===== src/rtl/truth_table_capture_if.sv =====
// Harness-side bundle for truth_table_capture.
// master: the harness / DUC side (drives start and duc_out).
// slave : the capture block (drives the DUC inputs and reports the code).
interface truth_table_capture_if #(
  parameter int NUM_INPUTS = 3
);
  localparam int CODE_W = 2**NUM_INPUTS;

  logic                  start;
  logic [NUM_INPUTS-1:0] duc_in;
  logic                  duc_out;
  logic                  busy;
  logic                  done;
  logic [CODE_W-1:0]     code;
  logic [CODE_W-1:0]     glitch_mask;

  modport master (
    output start, duc_out,
    input  duc_in, busy, done, code, glitch_mask
  );

  modport slave (
    input  start, duc_out,
    output duc_in, busy, done, code, glitch_mask
  );
endinterface


===== src/rtl/truth_table_capture.sv =====
// truth_table_capture: sweeps an N-input combinational DUC through every input
// combination, holds each one for SETTLE_CYCLES, then samples duc_out into a
// hex truth-table code. Combination 0 lands in the MSB, so a 0xEC gate reads
// back as code = 8'hEC.
// Optional build macro TT_GLITCH_CHECK_EN: adds a shadow sample taken on the
// last settle cycle and flags combinations whose output moved between that
// cycle and the sample cycle in glitch_mask. Without it glitch_mask is 0.
module truth_table_capture #(
  parameter  int NUM_INPUTS    = 3,
  parameter  int SETTLE_CYCLES = 4,
  localparam int CODE_W        = 2**NUM_INPUTS
) (
  input  logic                    clk,
  input  logic                    rst,
  truth_table_capture_if.slave    bus
);

  // idx carries one guard bit above the combination width so the terminal
  // value CODE_W-1 is compared directly and never wraps.
  localparam int IDX_W = NUM_INPUTS + 1;
  localparam int CNT_W = (SETTLE_CYCLES > 2) ? $clog2(SETTLE_CYCLES) : 1;

  localparam logic [IDX_W-1:0] IDX_LAST = IDX_W'(CODE_W - 1);
  localparam logic [CNT_W-1:0] CNT_LAST = CNT_W'(SETTLE_CYCLES - 1);

  typedef enum logic [1:0] {IDLE, SETTLE, SAMPLE, DONE} state_t;

  state_t            state, state_nxt;
  logic [IDX_W-1:0]  idx, idx_nxt;
  logic [CNT_W-1:0]  cnt, cnt_nxt;
  logic [CODE_W-1:0] code_q, code_nxt;
  logic [CODE_W-1:0] sel;

`ifdef TT_GLITCH_CHECK_EN
  logic              shadow, shadow_nxt;
  logic [CODE_W-1:0] gmask, gmask_nxt;
`endif

  // State and datapath registers; synchronous reset wins over everything.
  always_ff @(posedge clk) begin
    if (rst) begin
      state  <= IDLE;
      idx    <= '0;
      cnt    <= '0;
      code_q <= '0;
`ifdef TT_GLITCH_CHECK_EN
      shadow <= 1'b0;
      gmask  <= '0;
`endif
    end else begin
      state  <= state_nxt;
      idx    <= idx_nxt;
      cnt    <= cnt_nxt;
      code_q <= code_nxt;
`ifdef TT_GLITCH_CHECK_EN
      shadow <= shadow_nxt;
      gmask  <= gmask_nxt;
`endif
    end
  end

  // Next-state and datapath update; sel is the one-hot code bit for idx.
  always_comb begin
    state_nxt = state;
    idx_nxt   = idx;
    cnt_nxt   = cnt;
    code_nxt  = code_q;
`ifdef TT_GLITCH_CHECK_EN
    shadow_nxt = shadow;
    gmask_nxt  = gmask;
`endif
    sel = CODE_W'(1) << (IDX_LAST - idx);

    case (state)
      IDLE: begin
        if (bus.start) begin
          idx_nxt   = '0;
          cnt_nxt   = '0;
          code_nxt  = '0;
`ifdef TT_GLITCH_CHECK_EN
          gmask_nxt = '0;
`endif
          state_nxt = SETTLE;
        end
      end
      SETTLE: begin
        cnt_nxt = cnt + 1'b1;
        if (cnt == CNT_LAST) begin
`ifdef TT_GLITCH_CHECK_EN
          shadow_nxt = bus.duc_out;
`endif
          state_nxt = SAMPLE;
        end
      end
      SAMPLE: begin
        code_nxt = bus.duc_out ? (code_q | sel) : (code_q & ~sel);
`ifdef TT_GLITCH_CHECK_EN
        if (bus.duc_out != shadow) gmask_nxt = gmask | sel;
`endif
        if (idx == IDX_LAST) begin
          state_nxt = DONE;
        end else begin
          idx_nxt   = idx + 1'b1;
          cnt_nxt   = '0;
          state_nxt = SETTLE;
        end
      end
      DONE: begin
        // start here is deliberately dropped; a new sweep needs IDLE.
        state_nxt = IDLE;
      end
      default: state_nxt = IDLE;
    endcase
  end

  // Moore outputs; duc_in is only non-zero while a combination is applied.
  always_comb begin
    bus.busy   = (state == SETTLE) || (state == SAMPLE);
    bus.done   = (state == DONE);
    bus.duc_in = bus.busy ? idx[NUM_INPUTS-1:0] : '0;
    bus.code   = code_q;
`ifdef TT_GLITCH_CHECK_EN
    bus.glitch_mask = gmask;
`else
    bus.glitch_mask = '0;
`endif
  end

endmodule


===== src/flat_wrapper.sv =====
// flat-port wrapper written by rule: the top's interface ports become plain ports
module truth_table_capture_flat 
#(
  parameter  int NUM_INPUTS    = 3,
  parameter  int SETTLE_CYCLES = 4,
  localparam int CODE_W        = 2**NUM_INPUTS
)
  (clk, rst, bus_start, bus_duc_out, bus_duc_in, bus_busy, bus_done, bus_code, bus_glitch_mask);
  truth_table_capture_if #(.NUM_INPUTS(NUM_INPUTS)) bus_i ();
  input  logic clk;
  input  logic rst;
  input wire logic [$bits(bus_i.start)-1:0] bus_start;
  input wire logic [$bits(bus_i.duc_out)-1:0] bus_duc_out;
  output wire logic [$bits(bus_i.duc_in)-1:0] bus_duc_in;
  output wire logic [$bits(bus_i.busy)-1:0] bus_busy;
  output wire logic [$bits(bus_i.done)-1:0] bus_done;
  output wire logic [$bits(bus_i.code)-1:0] bus_code;
  output wire logic [$bits(bus_i.glitch_mask)-1:0] bus_glitch_mask;
  assign bus_i.start = bus_start;
  assign bus_i.duc_out = bus_duc_out;
  assign bus_duc_in = bus_i.duc_in;
  assign bus_busy = bus_i.busy;
  assign bus_done = bus_i.done;
  assign bus_code = bus_i.code;
  assign bus_glitch_mask = bus_i.glitch_mask;
  truth_table_capture #(.NUM_INPUTS(NUM_INPUTS), .SETTLE_CYCLES(SETTLE_CYCLES)) u_core (.clk(clk), .rst(rst), .bus(bus_i));
endmodule

===== config.mk =====
export PLATFORM = asap7
export DESIGN_NAME = truth_table_capture_flat
export DESIGN_NICKNAME = d
export VERILOG_FILES = /design/src/rtl/truth_table_capture_if.sv /design/src/rtl/truth_table_capture.sv /design/src/flat_wrapper.sv
export SDC_FILE = /design/constraint.sdc
export NUM_CORES = 1
export LEC_CHECK = 0
export BUFFER_PORTS_ARGS = -buffer_cell BUFx2_ASAP7_75t_R
export CORE_MARGIN = 3
export CORE_UTILIZATION = 50
export CORNER = BC
export DETAILED_ROUTE_END_ITERATION = 16
export GPL_TIMING_DRIVEN = 0
export PLACE_DENSITY = 0.85
export SYNTH_ARGS = -nofsm -noshare
export SYNTH_HDL_FRONTEND = slang
export SYNTH_SLANG_ARGS = --single-unit

===== constraint.sdc =====
# times in ps, capacitances in fF
create_clock -name clk -period 174 [get_ports clk]
set_input_delay 26.1 -clock clk [delete_from_list [all_inputs] [get_ports clk]]
set_output_delay 26.1 -clock clk [all_outputs]
set_load 5 [all_outputs]

===== asap7_excerpts/config.mk =====
# Excerpt of asap7/config.mk
# A value set with ?= is a default, which the design's own settings replace.
export DONT_USE_CELLS          = *x1p*_ASAP7* *xp*_ASAP7*
export DONT_USE_CELLS          += SDF* ICG*
export IO_PLACER_H             ?= M4
export IO_PLACER_V             ?= M5
export PLACE_DENSITY ?= 0.60
export MIN_ROUTING_LAYER       ?= M2
export MIN_CLK_ROUTING_LAYER   ?= M4
export MAX_ROUTING_LAYER       ?= M7

===== asap7_excerpts/tech.lef =====
# Excerpt of asap7/lef/asap7_tech_1x_201209.lef
LAYER M1
  TYPE ROUTING ;
  DIRECTION VERTICAL ;
  PITCH 0.036 ;
  WIDTH 0.018 ;
END M1
LAYER M2
  TYPE ROUTING ;
  DIRECTION HORIZONTAL ;
  WIDTH 0.018 ;
  PITCH 0.045 0.036 ;
END M2
LAYER M3
  TYPE ROUTING ;
  DIRECTION VERTICAL ;
  PITCH 0.036 ;
  WIDTH 0.018 ;
END M3
LAYER M4
  TYPE ROUTING ;
  DIRECTION HORIZONTAL ;
  PITCH 0.048 ;
  WIDTH 0.024 ;
END M4
LAYER M5
  TYPE ROUTING ;
  DIRECTION VERTICAL ;
  PITCH 0.048 ;
  WIDTH 0.024 ;
END M5
LAYER M6
  TYPE ROUTING ;
  DIRECTION HORIZONTAL ;
  PITCH 0.064 ;
  WIDTH 0.032 ;
END M6
LAYER M7
  TYPE ROUTING ;
  DIRECTION VERTICAL ;
  PITCH 0.064 ;
  WIDTH 0.032 ;
  TYPE ROUTING ;
  DIRECTION VERTICAL ;
END M7
# Excerpt of asap7/lef/asap7sc7p5t_28_R_1x_220121a.lef
SITE asap7sc7p5t
  CLASS CORE ;
  SIZE 0.054 BY 0.270 ;
END asap7sc7p5t

===== asap7_excerpts/setRC.tcl =====
# Excerpt of asap7/setRC.tcl
# Resistance in kohm and capacitance in fF, per um of wire. Final timing uses extracted values instead.
set_layer_rc -layer M2 -resistance 4.62311E-02 -capacitance 1.84542E-01
set_layer_rc -layer M3 -resistance 3.63251E-02 -capacitance 1.53955E-01
set_layer_rc -layer M4 -resistance 2.03083E-02 -capacitance 1.89434E-01
set_layer_rc -layer M5 -resistance 1.93005E-02 -capacitance 1.71593E-01
set_layer_rc -layer M6 -resistance 1.18619E-02 -capacitance 1.76146E-01
set_layer_rc -layer M7 -resistance 1.25311E-02 -capacitance 1.47030E-01
set_wire_rc -signal -resistance 3.23151E-02 -capacitance 1.73323E-01
set_wire_rc -clock -resistance 5.13971E-02 -capacitance 1.44549E-01

===== asap7_excerpts/cells.lib =====
/* Parts of the Liberty data used for synthesis and timing (excerpt, values as in the source).
   Cells: for some kinds of gate, the type with the most instances after synthesis of run 1. Some
   cells of the worst setup path after synthesis of run 1 are included. Some of that path's arcs
   have their delay table, with only the index points near the path's slews and loads. Where several
   tables fit an arc's edges, the slowest sets its delay; tables that set no delay on this path are
   left out. Units and nominal conditions, the same in each file, are given once. Other cells,
   attributes and tables are omitted. */
/* asap7/lib/NLDM/asap7sc7p5t_AO_RVT_FF_nldm_211120.lib.gz */
library (asap7sc7p5t_AO_RVT_FF_nldm_211120) {
  delay_model : table_lookup;
  capacitive_load_unit (1,ff);
  leakage_power_unit : "1pW";
  time_unit : "1ps";
  voltage_unit : "1V";
  input_threshold_pct_fall : 50;
  input_threshold_pct_rise : 50;
  nom_temperature : 0;
  nom_voltage : 0.77;
  output_threshold_pct_fall : 50;
  output_threshold_pct_rise : 50;
  slew_lower_threshold_pct_fall : 10;
  slew_lower_threshold_pct_rise : 10;
  slew_upper_threshold_pct_fall : 90;
  slew_upper_threshold_pct_rise : 90;
  operating_conditions (PVT_0P77V_0C) {
    process : 1;
    temperature : 0;
    voltage : 0.77;
  }
  lu_table_template (delay_template_7x7_x1) {
    variable_1 : input_net_transition;
    variable_2 : total_output_net_capacitance;
  }
  cell (AO21x1_ASAP7_75t_R) {
    area : 0.08748;
    pin (Y) {
      direction : output;
      function : "(A1 * A2) + (B)";
      timing () {
        related_pin : "B";
        timing_sense : positive_unate;
        timing_type : combinational;
        when : "(!A1 * A2)";
        cell_rise (delay_template_7x7_x1) {
          index_1 ("20, 40");
          index_2 ("0.72, 1.44");
          values ( \
            "13.9533, 16.1035", \
            "16.7949, 18.9545" \
          );
        }
      }
    }
    pin (A1) {
      direction : input;
      capacitance : 0.620008;
      rise_capacitance : 0.620008;
      fall_capacitance : 0.611597;
    }
    pin (A2) {
      direction : input;
      capacitance : 0.634173;
      rise_capacitance : 0.634173;
      fall_capacitance : 0.634001;
    }
    pin (B) {
      direction : input;
      capacitance : 0.634463;
      rise_capacitance : 0.626818;
      fall_capacitance : 0.634463;
    }
  }
}
/* asap7/lib/NLDM/asap7sc7p5t_INVBUF_RVT_FF_nldm_220122.lib.gz */
library (asap7sc7p5t_INVBUF_RVT_FF_nldm_211120) {
  lu_table_template (delay_template_7x7_x1) {
    variable_1 : input_net_transition;
    variable_2 : total_output_net_capacitance;
  }
  cell (BUFx2_ASAP7_75t_R) {
    area : 0.0729;
    leakage_power () {
      value : 86.9786;
    }
    pin (Y) {
      direction : output;
      function : "A";
      timing () {
        related_pin : "A";
        timing_sense : positive_unate;
        timing_type : combinational;
        cell_rise (delay_template_7x7_x1) {
          index_1 ("5, 10, 20");
          index_2 ("2.88, 5.76, 11.52");
          values ( \
            "15.1458, 19.2469, 27.0069", \
            "16.6819, 20.7855, 28.5441", \
            "19.4002, 23.4934, 31.2509" \
          );
        }
      }
    }
    pin (A) {
      direction : input;
      capacitance : 0.577042;
      rise_capacitance : 0.577042;
      fall_capacitance : 0.576706;
    }
  }
  cell (INVx1_ASAP7_75t_R) {
    area : 0.04374;
    leakage_power () {
      value : 32.6162;
    }
    pin (Y) {
      direction : output;
      function : "!A";
    }
    pin (A) {
      direction : input;
      capacitance : 0.683716;
      rise_capacitance : 0.683678;
      fall_capacitance : 0.683716;
    }
  }
  cell (INVx2_ASAP7_75t_R) {
    area : 0.05832;
    pin (Y) {
      direction : output;
      function : "!A";
      timing () {
        related_pin : "A";
        timing_sense : negative_unate;
        timing_type : combinational;
        cell_fall (delay_template_7x7_x1) {
          index_1 ("20, 40, 80");
          index_2 ("1.44, 2.88, 5.76");
          values ( \
            "7.02784, 9.84565, 14.151", \
            "8.81972, 12.6278, 18.3764", \
            "10.8972, 15.9492, 23.5895" \
          );
        }
      }
    }
    pin (A) {
      direction : input;
      capacitance : 1.32045;
      rise_capacitance : 1.31949;
      fall_capacitance : 1.32045;
    }
  }
}
/* asap7/lib/NLDM/asap7sc7p5t_OA_RVT_FF_nldm_211120.lib.gz */
library (asap7sc7p5t_OA_RVT_FF_nldm_211120) {
  lu_table_template (delay_template_7x7_x1) {
    variable_1 : input_net_transition;
    variable_2 : total_output_net_capacitance;
  }
  cell (OAI21x1_ASAP7_75t_R) {
    area : 0.11664;
    pin (Y) {
      direction : output;
      function : "(!A1 * !A2) + (!B)";
      timing () {
        related_pin : "A1";
        timing_sense : negative_unate;
        timing_type : combinational;
        cell_rise (delay_template_7x7_x1) {
          index_1 ("5, 10, 20");
          index_2 ("0.72, 1.44, 2.88");
          values ( \
            "7.6241, 9.54004, 13.247", \
            "9.12952, 11.0154, 14.7337", \
            "11.6419, 13.9745, 17.9575" \
          );
        }
      }
    }
    pin (A1) {
      direction : input;
      capacitance : 1.23921;
      rise_capacitance : 1.23921;
      fall_capacitance : 1.22492;
    }
    pin (A2) {
      direction : input;
      capacitance : 1.07892;
      rise_capacitance : 1.07761;
      fall_capacitance : 1.07892;
    }
    pin (B) {
      direction : input;
      capacitance : 1.37889;
      rise_capacitance : 1.37827;
      fall_capacitance : 1.37889;
    }
  }
}
/* asap7/lib/NLDM/asap7sc7p5t_SIMPLE_RVT_FF_nldm_211120.lib.gz */
library (asap7sc7p5t_SIMPLE_RVT_FF_nldm_250407) {
  lu_table_template (delay_template_7x7) {
    variable_1 : input_net_transition;
    variable_2 : total_output_net_capacitance;
  }
  cell (AND3x1_ASAP7_75t_R) {
    area : 0.08748;
    pin (Y) {
      direction : output;
      function : "(A * B * C)";
      timing () {
        related_pin : "B";
        timing_sense : positive_unate;
        timing_type : combinational;
        cell_rise (delay_template_7x7) {
          index_1 ("5, 10");
          index_2 ("0.72, 1.44");
          values ( \
            "16.7725, 19.377", \
            "17.7186, 20.3156" \
          );
        }
      }
    }
    pin (A) {
      direction : input;
      capacitance : 0.653322;
      rise_capacitance : 0.652422;
      fall_capacitance : 0.653322;
    }
    pin (B) {
      direction : input;
      capacitance : 0.612447;
      rise_capacitance : 0.612447;
      fall_capacitance : 0.601276;
    }
    pin (C) {
      direction : input;
      capacitance : 0.645417;
      rise_capacitance : 0.645417;
      fall_capacitance : 0.633478;
    }
  }
}
/* asap7/lib/NLDM/asap7sc7p5t_SEQ_RVT_FF_nldm_220123.lib */
library (asap7sc7p5t_SEQ_RVT_FF_nldm_220123) {
  lu_table_template (delay_template_7x7) {
    variable_1 : input_net_transition;
    variable_2 : total_output_net_capacitance;
  }
  cell (DFFHQNx1_ASAP7_75t_R) {
    area : 0.2916;
    leakage_power () {
      value : 150.698;
    }
    pin (QN) {
      direction : output;
      function : "IQN";
      timing () {
        related_pin : "CLK";
        timing_sense : non_unate;
        timing_type : rising_edge;
        cell_rise (delay_template_7x7) {
          index_1 ("5, 10");
          index_2 ("2.88, 5.76");
          values ( \
            "42.5329, 51.6495", \
            "44.0722, 53.2093" \
          );
        }
      }
    }
    pin (CLK) {
      direction : input;
      capacitance : 0.52201;
      rise_capacitance : 0.517449;
      fall_capacitance : 0.52201;
    }
    pin (D) {
      direction : input;
      capacitance : 0.62135;
      rise_capacitance : 0.62135;
      fall_capacitance : 0.619256;
    }
    ff (IQN,IQNN) {
      clocked_on : "CLK";
      next_state : "!D";
    }
  }
}

Use of the excerpt's cells after synthesis of run 1 --
Instances and area:
- DFFHQNx1 | number 16, total area 4.666 um^2
- BUFx2 | number 13, total area 0.948 um^2
- INVx1 | number 13, total area 0.569 um^2
- AO21x1 | number 8, total area 0.700 um^2
- AND3x1 | number 5, total area 0.437 um^2
- OAI21x1 | number 4, total area 0.467 um^2
- INVx2 | number 3, total area 0.175 um^2
- types not in the excerpt (20) | number 58, total area 6.211 um^2
- all cells | number 120, total area 14.172 um^2

Worst setup path after synthesis of run 1, arc by arc --
OpenSTA, ideal clock, no wires.
Start of the path: kind register -> register, clock arrival at the launching flip-flop 0.0 ps
Arc by arc:
- DFFHQNx1 | timing arc CLK -> QN, edge in and out rise -> rise, input transition 0.0 ps, output load 5.19 fF, arc delay 48.3 ps
- INVx2 | timing arc A -> Y, edge in and out rise -> fall, input transition 38.8 ps, output load 4.71 fF, arc delay 16.1 ps
- OAI21x1 | timing arc A1 -> Y, edge in and out fall -> rise, input transition 19.9 ps, output load 1.83 fF, arc delay 15.0 ps
- BUFx2 | timing arc A -> Y, edge in and out rise -> rise, input transition 19.1 ps, output load 6.57 fF, arc delay 24.3 ps
- AO21x1 | timing arc B -> Y, edge in and out rise -> rise, input transition 22.5 ps, output load 0.61 fF, arc delay 14.0 ps
- AND3x1 | timing arc B -> Y, edge in and out rise -> rise, input transition 7.2 ps, output load 0.62 fF, arc delay 16.8 ps
End of the path: arrival 134.5 ps, required time 158.7 ps, slack 24.2 ps

==> out/summary.txt, run 1 <==
status - finished, violations left
violated checks - negative setup slack
routed wire length per instance - 1.76 um
via count - 1,217
synthesized area per cell - 0.118 um2
cell taking the most area after synthesis - DFFHQNx1
CTS tree - built
arrival time of the worst setup path - 151 ps
die height - 11.3 um
Die ar. - 128 um2
synth top area cells - DFFHQNx1, BUFx2, AO21x1
placed wire-length estimate - 257 um
total core area - 25.7 um2
Port Buffers - 15
hold depth - 2
CTS Buffer Depth - 2
final setup violation count - 3
Final Slew Violations - 0
worst path required time - 148 ps
Tot GR Track Use - 3.13%
DP Area - 16.6 um2
Clock Sinks - 16
top cell type's share of synthesized area - 32.9%
fraction of layout cells with a size suffix above 1 - 39.2%
I/O Pins - 25
post-route cell area - 17.8 um2
worst reg2reg startpoint - u_core.state[1]
PwrDens - 15,500 nW/um2
mapped cell area - 14.2 um2
final period utilization - 102%
Fin. Hold Viols - 0
most frequent cells in the layout - BUFx2, DFFHQNx1, BUFx3
Max rail drop VDD - 7.55 mV
n_diodes - 0
Worst Path Buf+Inv - 2
setup slack after layout - -2.93 ps
largest net degree at the start of global routing - 11
Worst setup EP type - primary output
synth warn - 1
global-route wire length before repair - 515 um
register area share after synthesis - 32.9%
reg2reg end - u_core.idx[2]
cell count after synthesis - 120
r2r setup slk - 10 ps
Finished Core Util - 69.4%
synth unique cells - 27
Critical Path Start Type - register
Area Growth Syn to Fin - 25.9%
Slowest-stage cell, CP - DFFHQNx2
maximum capacitance violations - 0
Final ANT Viol Nets - 0
die width - 11.3 um
NumNets Final - 158
Layout Skew - 2.26 ps
total grt overflow - 0
Core Rows - 18
Max Clock Freq - 5.65 GHz
via/cell ratio - 6.44
R2R cell count - 6
worst-path fanout max - 4
drt first pass iters - 3
relative slew slack - 87.2%
cell chain of the critical path - INVx3 > NAND2x2 > AND2x4 > NOR2x1 > BUFx3
Leak - 11.7 nW
critical path's largest stage delay - 53 ps
CTS H-tree depth - 1
Initial Utilization - 55.1%
RSZ-0062 raised after global routing - yes
min Tclk post-route - 177 ps
WHS Endpoint - u_core.state[0]
worst skew pair latency - 33 ps
fillers - 149
CTS buffer count - 3
vias in the first global route - 1,085
Hold WC Path Type - in -> reg
clk slew on worst S/H paths - 21 ps
critical path class - reg -> out
kind of cell adding the most delay to the critical path - flip-flops
Seq cells post-synth - 16
final wirelength - 333 um
drc violations - 0
commonest non-fill, non-tap cell in the layout - BUFx2
CTS Root Cell - BUFx2
Worst-Margin Slew - 41.0 ps
routability cong. - 0.471
min-delay src - rst
DRT iter0 DRCs - 5
==> cell usage after synthesis <==
library cell,instances
INVx2,3
INVx1,13
AND3x1,5
AND5x1,3
OR4x1,3
OR2x2,1
OR2x6,1
OAI22x1,4
AND4x1,4
BUFx3,3
AND2x2,3
BUFx2,13
OR3x1,5
OA21x2,4
AO32x1,6
NAND3x1,1
OR5x1,1
AOI211x1,2
DFFHQNx1,16
NAND2x1,5
OA211x2,2
NOR2x1,5
TIELOx1,1
AOI21x1,3
AO21x1,8
OAI21x1,4
OR3x2,1
==> sequential cells by signal (all words and copies together), names as in the netlist <==
register	count
u_core.idx	4
u_core.bus.code	8
u_core.state	2
u_core.cnt	2
==> what timing repair did <==
item / in CTS / in global routing
cloned: 0 / 0
resized for setup: 10 / 0
endpoints found under the setup margin: 4 / 4
setup buffers: 6 / 1
pin swaps: 1 / 0
hold buffers: 0 / 0
==> per-layer routing <==
metal | vias up | GRT usage (%) | wire (um)
M2 | 643 | 6.06 | 116
M6 | 0 | 0 | 0
M3 | 83 | 6.15 | 158
M7 | - | 0 | 0
M4 | 16 | 2.03 | 39
M5 | 0 | 0.992 | 18
M1 | 475 | - | -
==> worst max path at each step <==
stage	end	slack, ps	startpoint	cells past startpoint
after global placement	bus_duc_in[2]	15	u_core.state[1]	5
after global routing	bus_duc_in[2]	-10	u_core.state[0]	6
final	bus_duc_in[2]	-3	u_core.state[1]	5
after floorplan	u_core.idx[2]	24	u_core.state[1]	5
after CTS	bus_duc_in[2]	-3	u_core.state[0]	6
after detailed placement	u_core.idx[2]	13	u_core.state[1]	5
==> final cells by class <==
cell class              instances  area, um2  share of cell area, %
flip-flops and latches         16       4.68                   26.2
inverters                      16      0.773                   4.33
repair buffers                 22       1.76                   9.89
clock buffers                   4      0.335                   1.88
well taps                      36       1.05                   5.88
multi-input cells              71       7.68                   43.1
tie cells                       8      0.350                   1.96
plain buffers                  16       1.21                   6.78
==> power breakdown <==
group | leakage [nW] | switching, mW | internal (mW)
clock | 0.217 | 0.0462 | 0.0372
combinational | 8.84 | 0.0306 | 0.0208
sequential | 2.68 | 0.00163 | 0.140
total | 11.7 | 0.0784 | 0.198
==> logic make-up (layout without fill, tap and decap cells) <==
| group | after synthesis | count (layout) | share of synthesized area, % |
|---|---|---|---|
| other | 1 | 8 | 0.309 |
| DFF | 16 | 16 | 32.9 |
| and+or+nand+nor | 38 | 38 | 26.2 |
| AOI/OAI and AO/OA | 33 | 33 | 26.7 |
| buffers and inverters | 32 | 58 | 13.8 |
==> per-stage QoR <==
step,TNS [ps],hold slack (ps),cells,setup slack [ps],total power [mW]
floorplan,0,34.4,127,24.2,0.185
global placement,0,35.2,178,14.6,0.189
detailed placement,0,35.8,178,13.0,0.190
CTS,-7.01,5.49,188,-2.56,0.275
global route,-36.9,4.75,189,-10.4,0.284
finish,-8.11,5.24,189,-2.93,0.276
No activity file was read; power rests on OpenSTA's default activity.
==> inputs of run 2 (changes only) <==
--- a/config.mk
+++ b/config.mk
@@ -10,7 +10,6 @@
 export CORE_UTILIZATION = 50
 export CORNER = BC
 export DETAILED_ROUTE_END_ITERATION = 16
-export GPL_TIMING_DRIVEN = 0
 export PLACE_DENSITY = 0.85
 export SYNTH_ARGS = -nofsm -noshare
 export SYNTH_HDL_FRONTEND = slang
==> constraint.sdc (replaced) <==
# times in ps, capacitances in fF
create_clock -name clk -period 174 [get_ports clk]
set_input_delay 17.4 -clock clk [delete_from_list [all_inputs] [get_ports clk]]
set_output_delay 17.4 -clock clk [all_outputs]
set_load 5 [all_outputs]
==> out/summary.txt, run 2 (synthesized netlist as in run 1, its figures left out) <==
routed wire length per instance - 1.83 um (+3.7%)
Initial Utilization - 55.1% (unchanged)
Fin. Hold Viols - 0 (unchanged)
worst path required time - 157 ps (+9 ps)
Area Growth Syn to Fin - 21.1%
fraction of layout cells with a size suffix above 1 - 35.4% (-3.8 points)
DRT iter0 DRCs - 11 (+6)
Max rail drop VDD - 8.76 mV (+16%)
Final Slew Violations - 0 (unchanged)
Final ANT Viol Nets - 0 (unchanged)
min Tclk post-route - 169 ps (-7.43 ps)
relative slew slack - 85.0% (-2.2 points)
largest net degree at the start of global routing - 12 (+1)
die width - 11.3 um (unchanged)
total core area - 25.7 um2 (unchanged)
final period utilization - 97.4% (-4.3 points)
I/O Pins - 25 (unchanged)
Critical Path Start Type - register
status - finished clean
CTS buffer count - 3 (unchanged)
total grt overflow - 0 (unchanged)
PwrDens - 14,800 nW/um2 (-4.6%)
register area - 4.68 um2 (unchanged)
drt first pass iters - 2 (-1)
die height - 11.3 um (unchanged)
Die ar. - 128 um2 (unchanged)
final wirelength - 329 um (-1.2%)
most frequent cells in the layout - BUFx2, BUFx3, DFFHQNx1
Hold WC Path Type - in -> reg
n_diodes - 0 (unchanged)
NumNets Final - 150 (-5.1%)
pre-CTS setup slack - 14.3 ps (+1.33 ps)
Clock Sinks - 16 (unchanged)
via/cell ratio - 6.55 (+1.7%)
fillers - 116 (-22%)
max FFs per register - 8 (unchanged)
Max Clock Freq - 5.90 GHz (+4.4%)
routability cong. - 0.463 (-1.7%)
RSZ-0062 raised after global routing - yes
vias in the first global route - 1,086 (+0.092%)
CTS tree - built
Leak - 11.3 nW (-3.9%)
arrival time of the worst setup path - 152 ps (about the same)
Tot GR Track Use - 3.04% (-0.087 points)
critical path class - reg -> out
worst-path fanout max - 4 (unchanged)
Core Rows - 18 (unchanged)
placed wire-length estimate - 255 um (-0.89%)
Worst-Margin Slew - 48.0 ps (+7.03 ps)
Worst setup EP type - primary output
CTS H-tree depth - 1 (unchanged)
final setup violation count - 0 (-3)
CTS Buffer Depth - 2 (unchanged)
setup slack after layout - 4.50 ps (+7.43 ps)
via count - 1,179 (-3.1%)
drc violations - 0 (unchanged)
setup_tns - 0 ps (+8.11 ps)
global-route wire length before repair - 495 um (-3.9%)
clk slew on worst S/H paths - 21 ps (about the same)
maximum capacitance violations - 0 (unchanged)
Multi-input gate area - 7.68 um2 (unchanged)
commonest non-fill, non-tap cell in the layout - BUFx2
Layout Skew - 2.62 ps (+0.363 ps)
CTS Root Cell - BUFx2
worst skew pair latency - 33 ps (about the same)
Port Buffers - 16 (+1)
==> run 2: cell count changes in the layout (fill, tap and decap cells not counted) <==
cell,before,now
BUFx2,27,17
INVx3,2,1
BUFx4f,1,0
BUFx3,14,16
INVx2,1,2
==> run 2: critical path: stages (launching register included) <==
cell	delay (ps)
DFFHQNx2	55
INVx3	11
NAND2x2	9
AND2x4	17
NOR2x1	7
BUFx3	17
==> run 2: final timing paths <==
check,startpoint,endpoint,slack [ps],depth (start not counted)
worst min register to register,u_core.bus.code[3],u_core.bus.code[3],36,1
worst min-delay path,rst,u_core.state[1],9,3
worst max-delay path,u_core.state[0],bus_duc_in[0],5,5
worst max register to register,u_core.idx[0],u_core.cnt[1],11,4
==> run 2: metal layers <==
metal | wire [um] | part of all wire [%] | global-route usage [%]
M2 | 112 | 34 | 6.12
M3 | 155 | 47 | 5.80
M4 | 43 | 13 | 1.52
M5 | 18 | 5.5 | 1.41
M6 | 0 | 0 | 0
M7 | 0 | 0 | 0
==> run 2: area by class of cell <==
cell class                      instances  share of cell area [%]
Tap cell                               36                    6.12
Multi-Input combinational cell         71                    44.8
Sequential cell                        16                    27.3
Tie cell                                8                    2.04
Timing Repair Buffer                   30                    14.1
Inverter                               16                    4.42
Clock buffer                            3                    1.27
==> run 2: through the flow <==
step | utilization [%] | hold WS, ps | power [mW] | area [um2] | instances
floorplan | - | 32.2 | 0.185 | 14.5 | 127
global placement | 62.9 | 34.4 | 0.185 | 16.2 | 171
detailed placement | 62.9 | 34.7 | 0.185 | 16.2 | 171
CTS | 65.4 | 8.56 | 0.251 | 16.8 | 177
global route | 66.7 | 8.64 | 0.260 | 17.2 | 180
finish | 66.7 | 8.87 | 0.253 | 17.2 | 180
==> run 2: power breakdown <==
part / internal, mW / switching (mW) / total [mW]
clock: 0.0236 / 0.0435 / 0.0670
sequential: 0.140 / 0.00313 / 0.143
combinational: 0.0154 / 0.0277 / 0.0431
total: 0.179 / 0.0743 / 0.253
==> run 2: repair_timing <==
item,CTS,global route
resized for setup,6,2
endpoints found under the hold margin,5,0
pin swaps,0,1
cloned,0,0
setup endpoints to repair,4,4
setup buffers,2,3
hold buffers,1,0
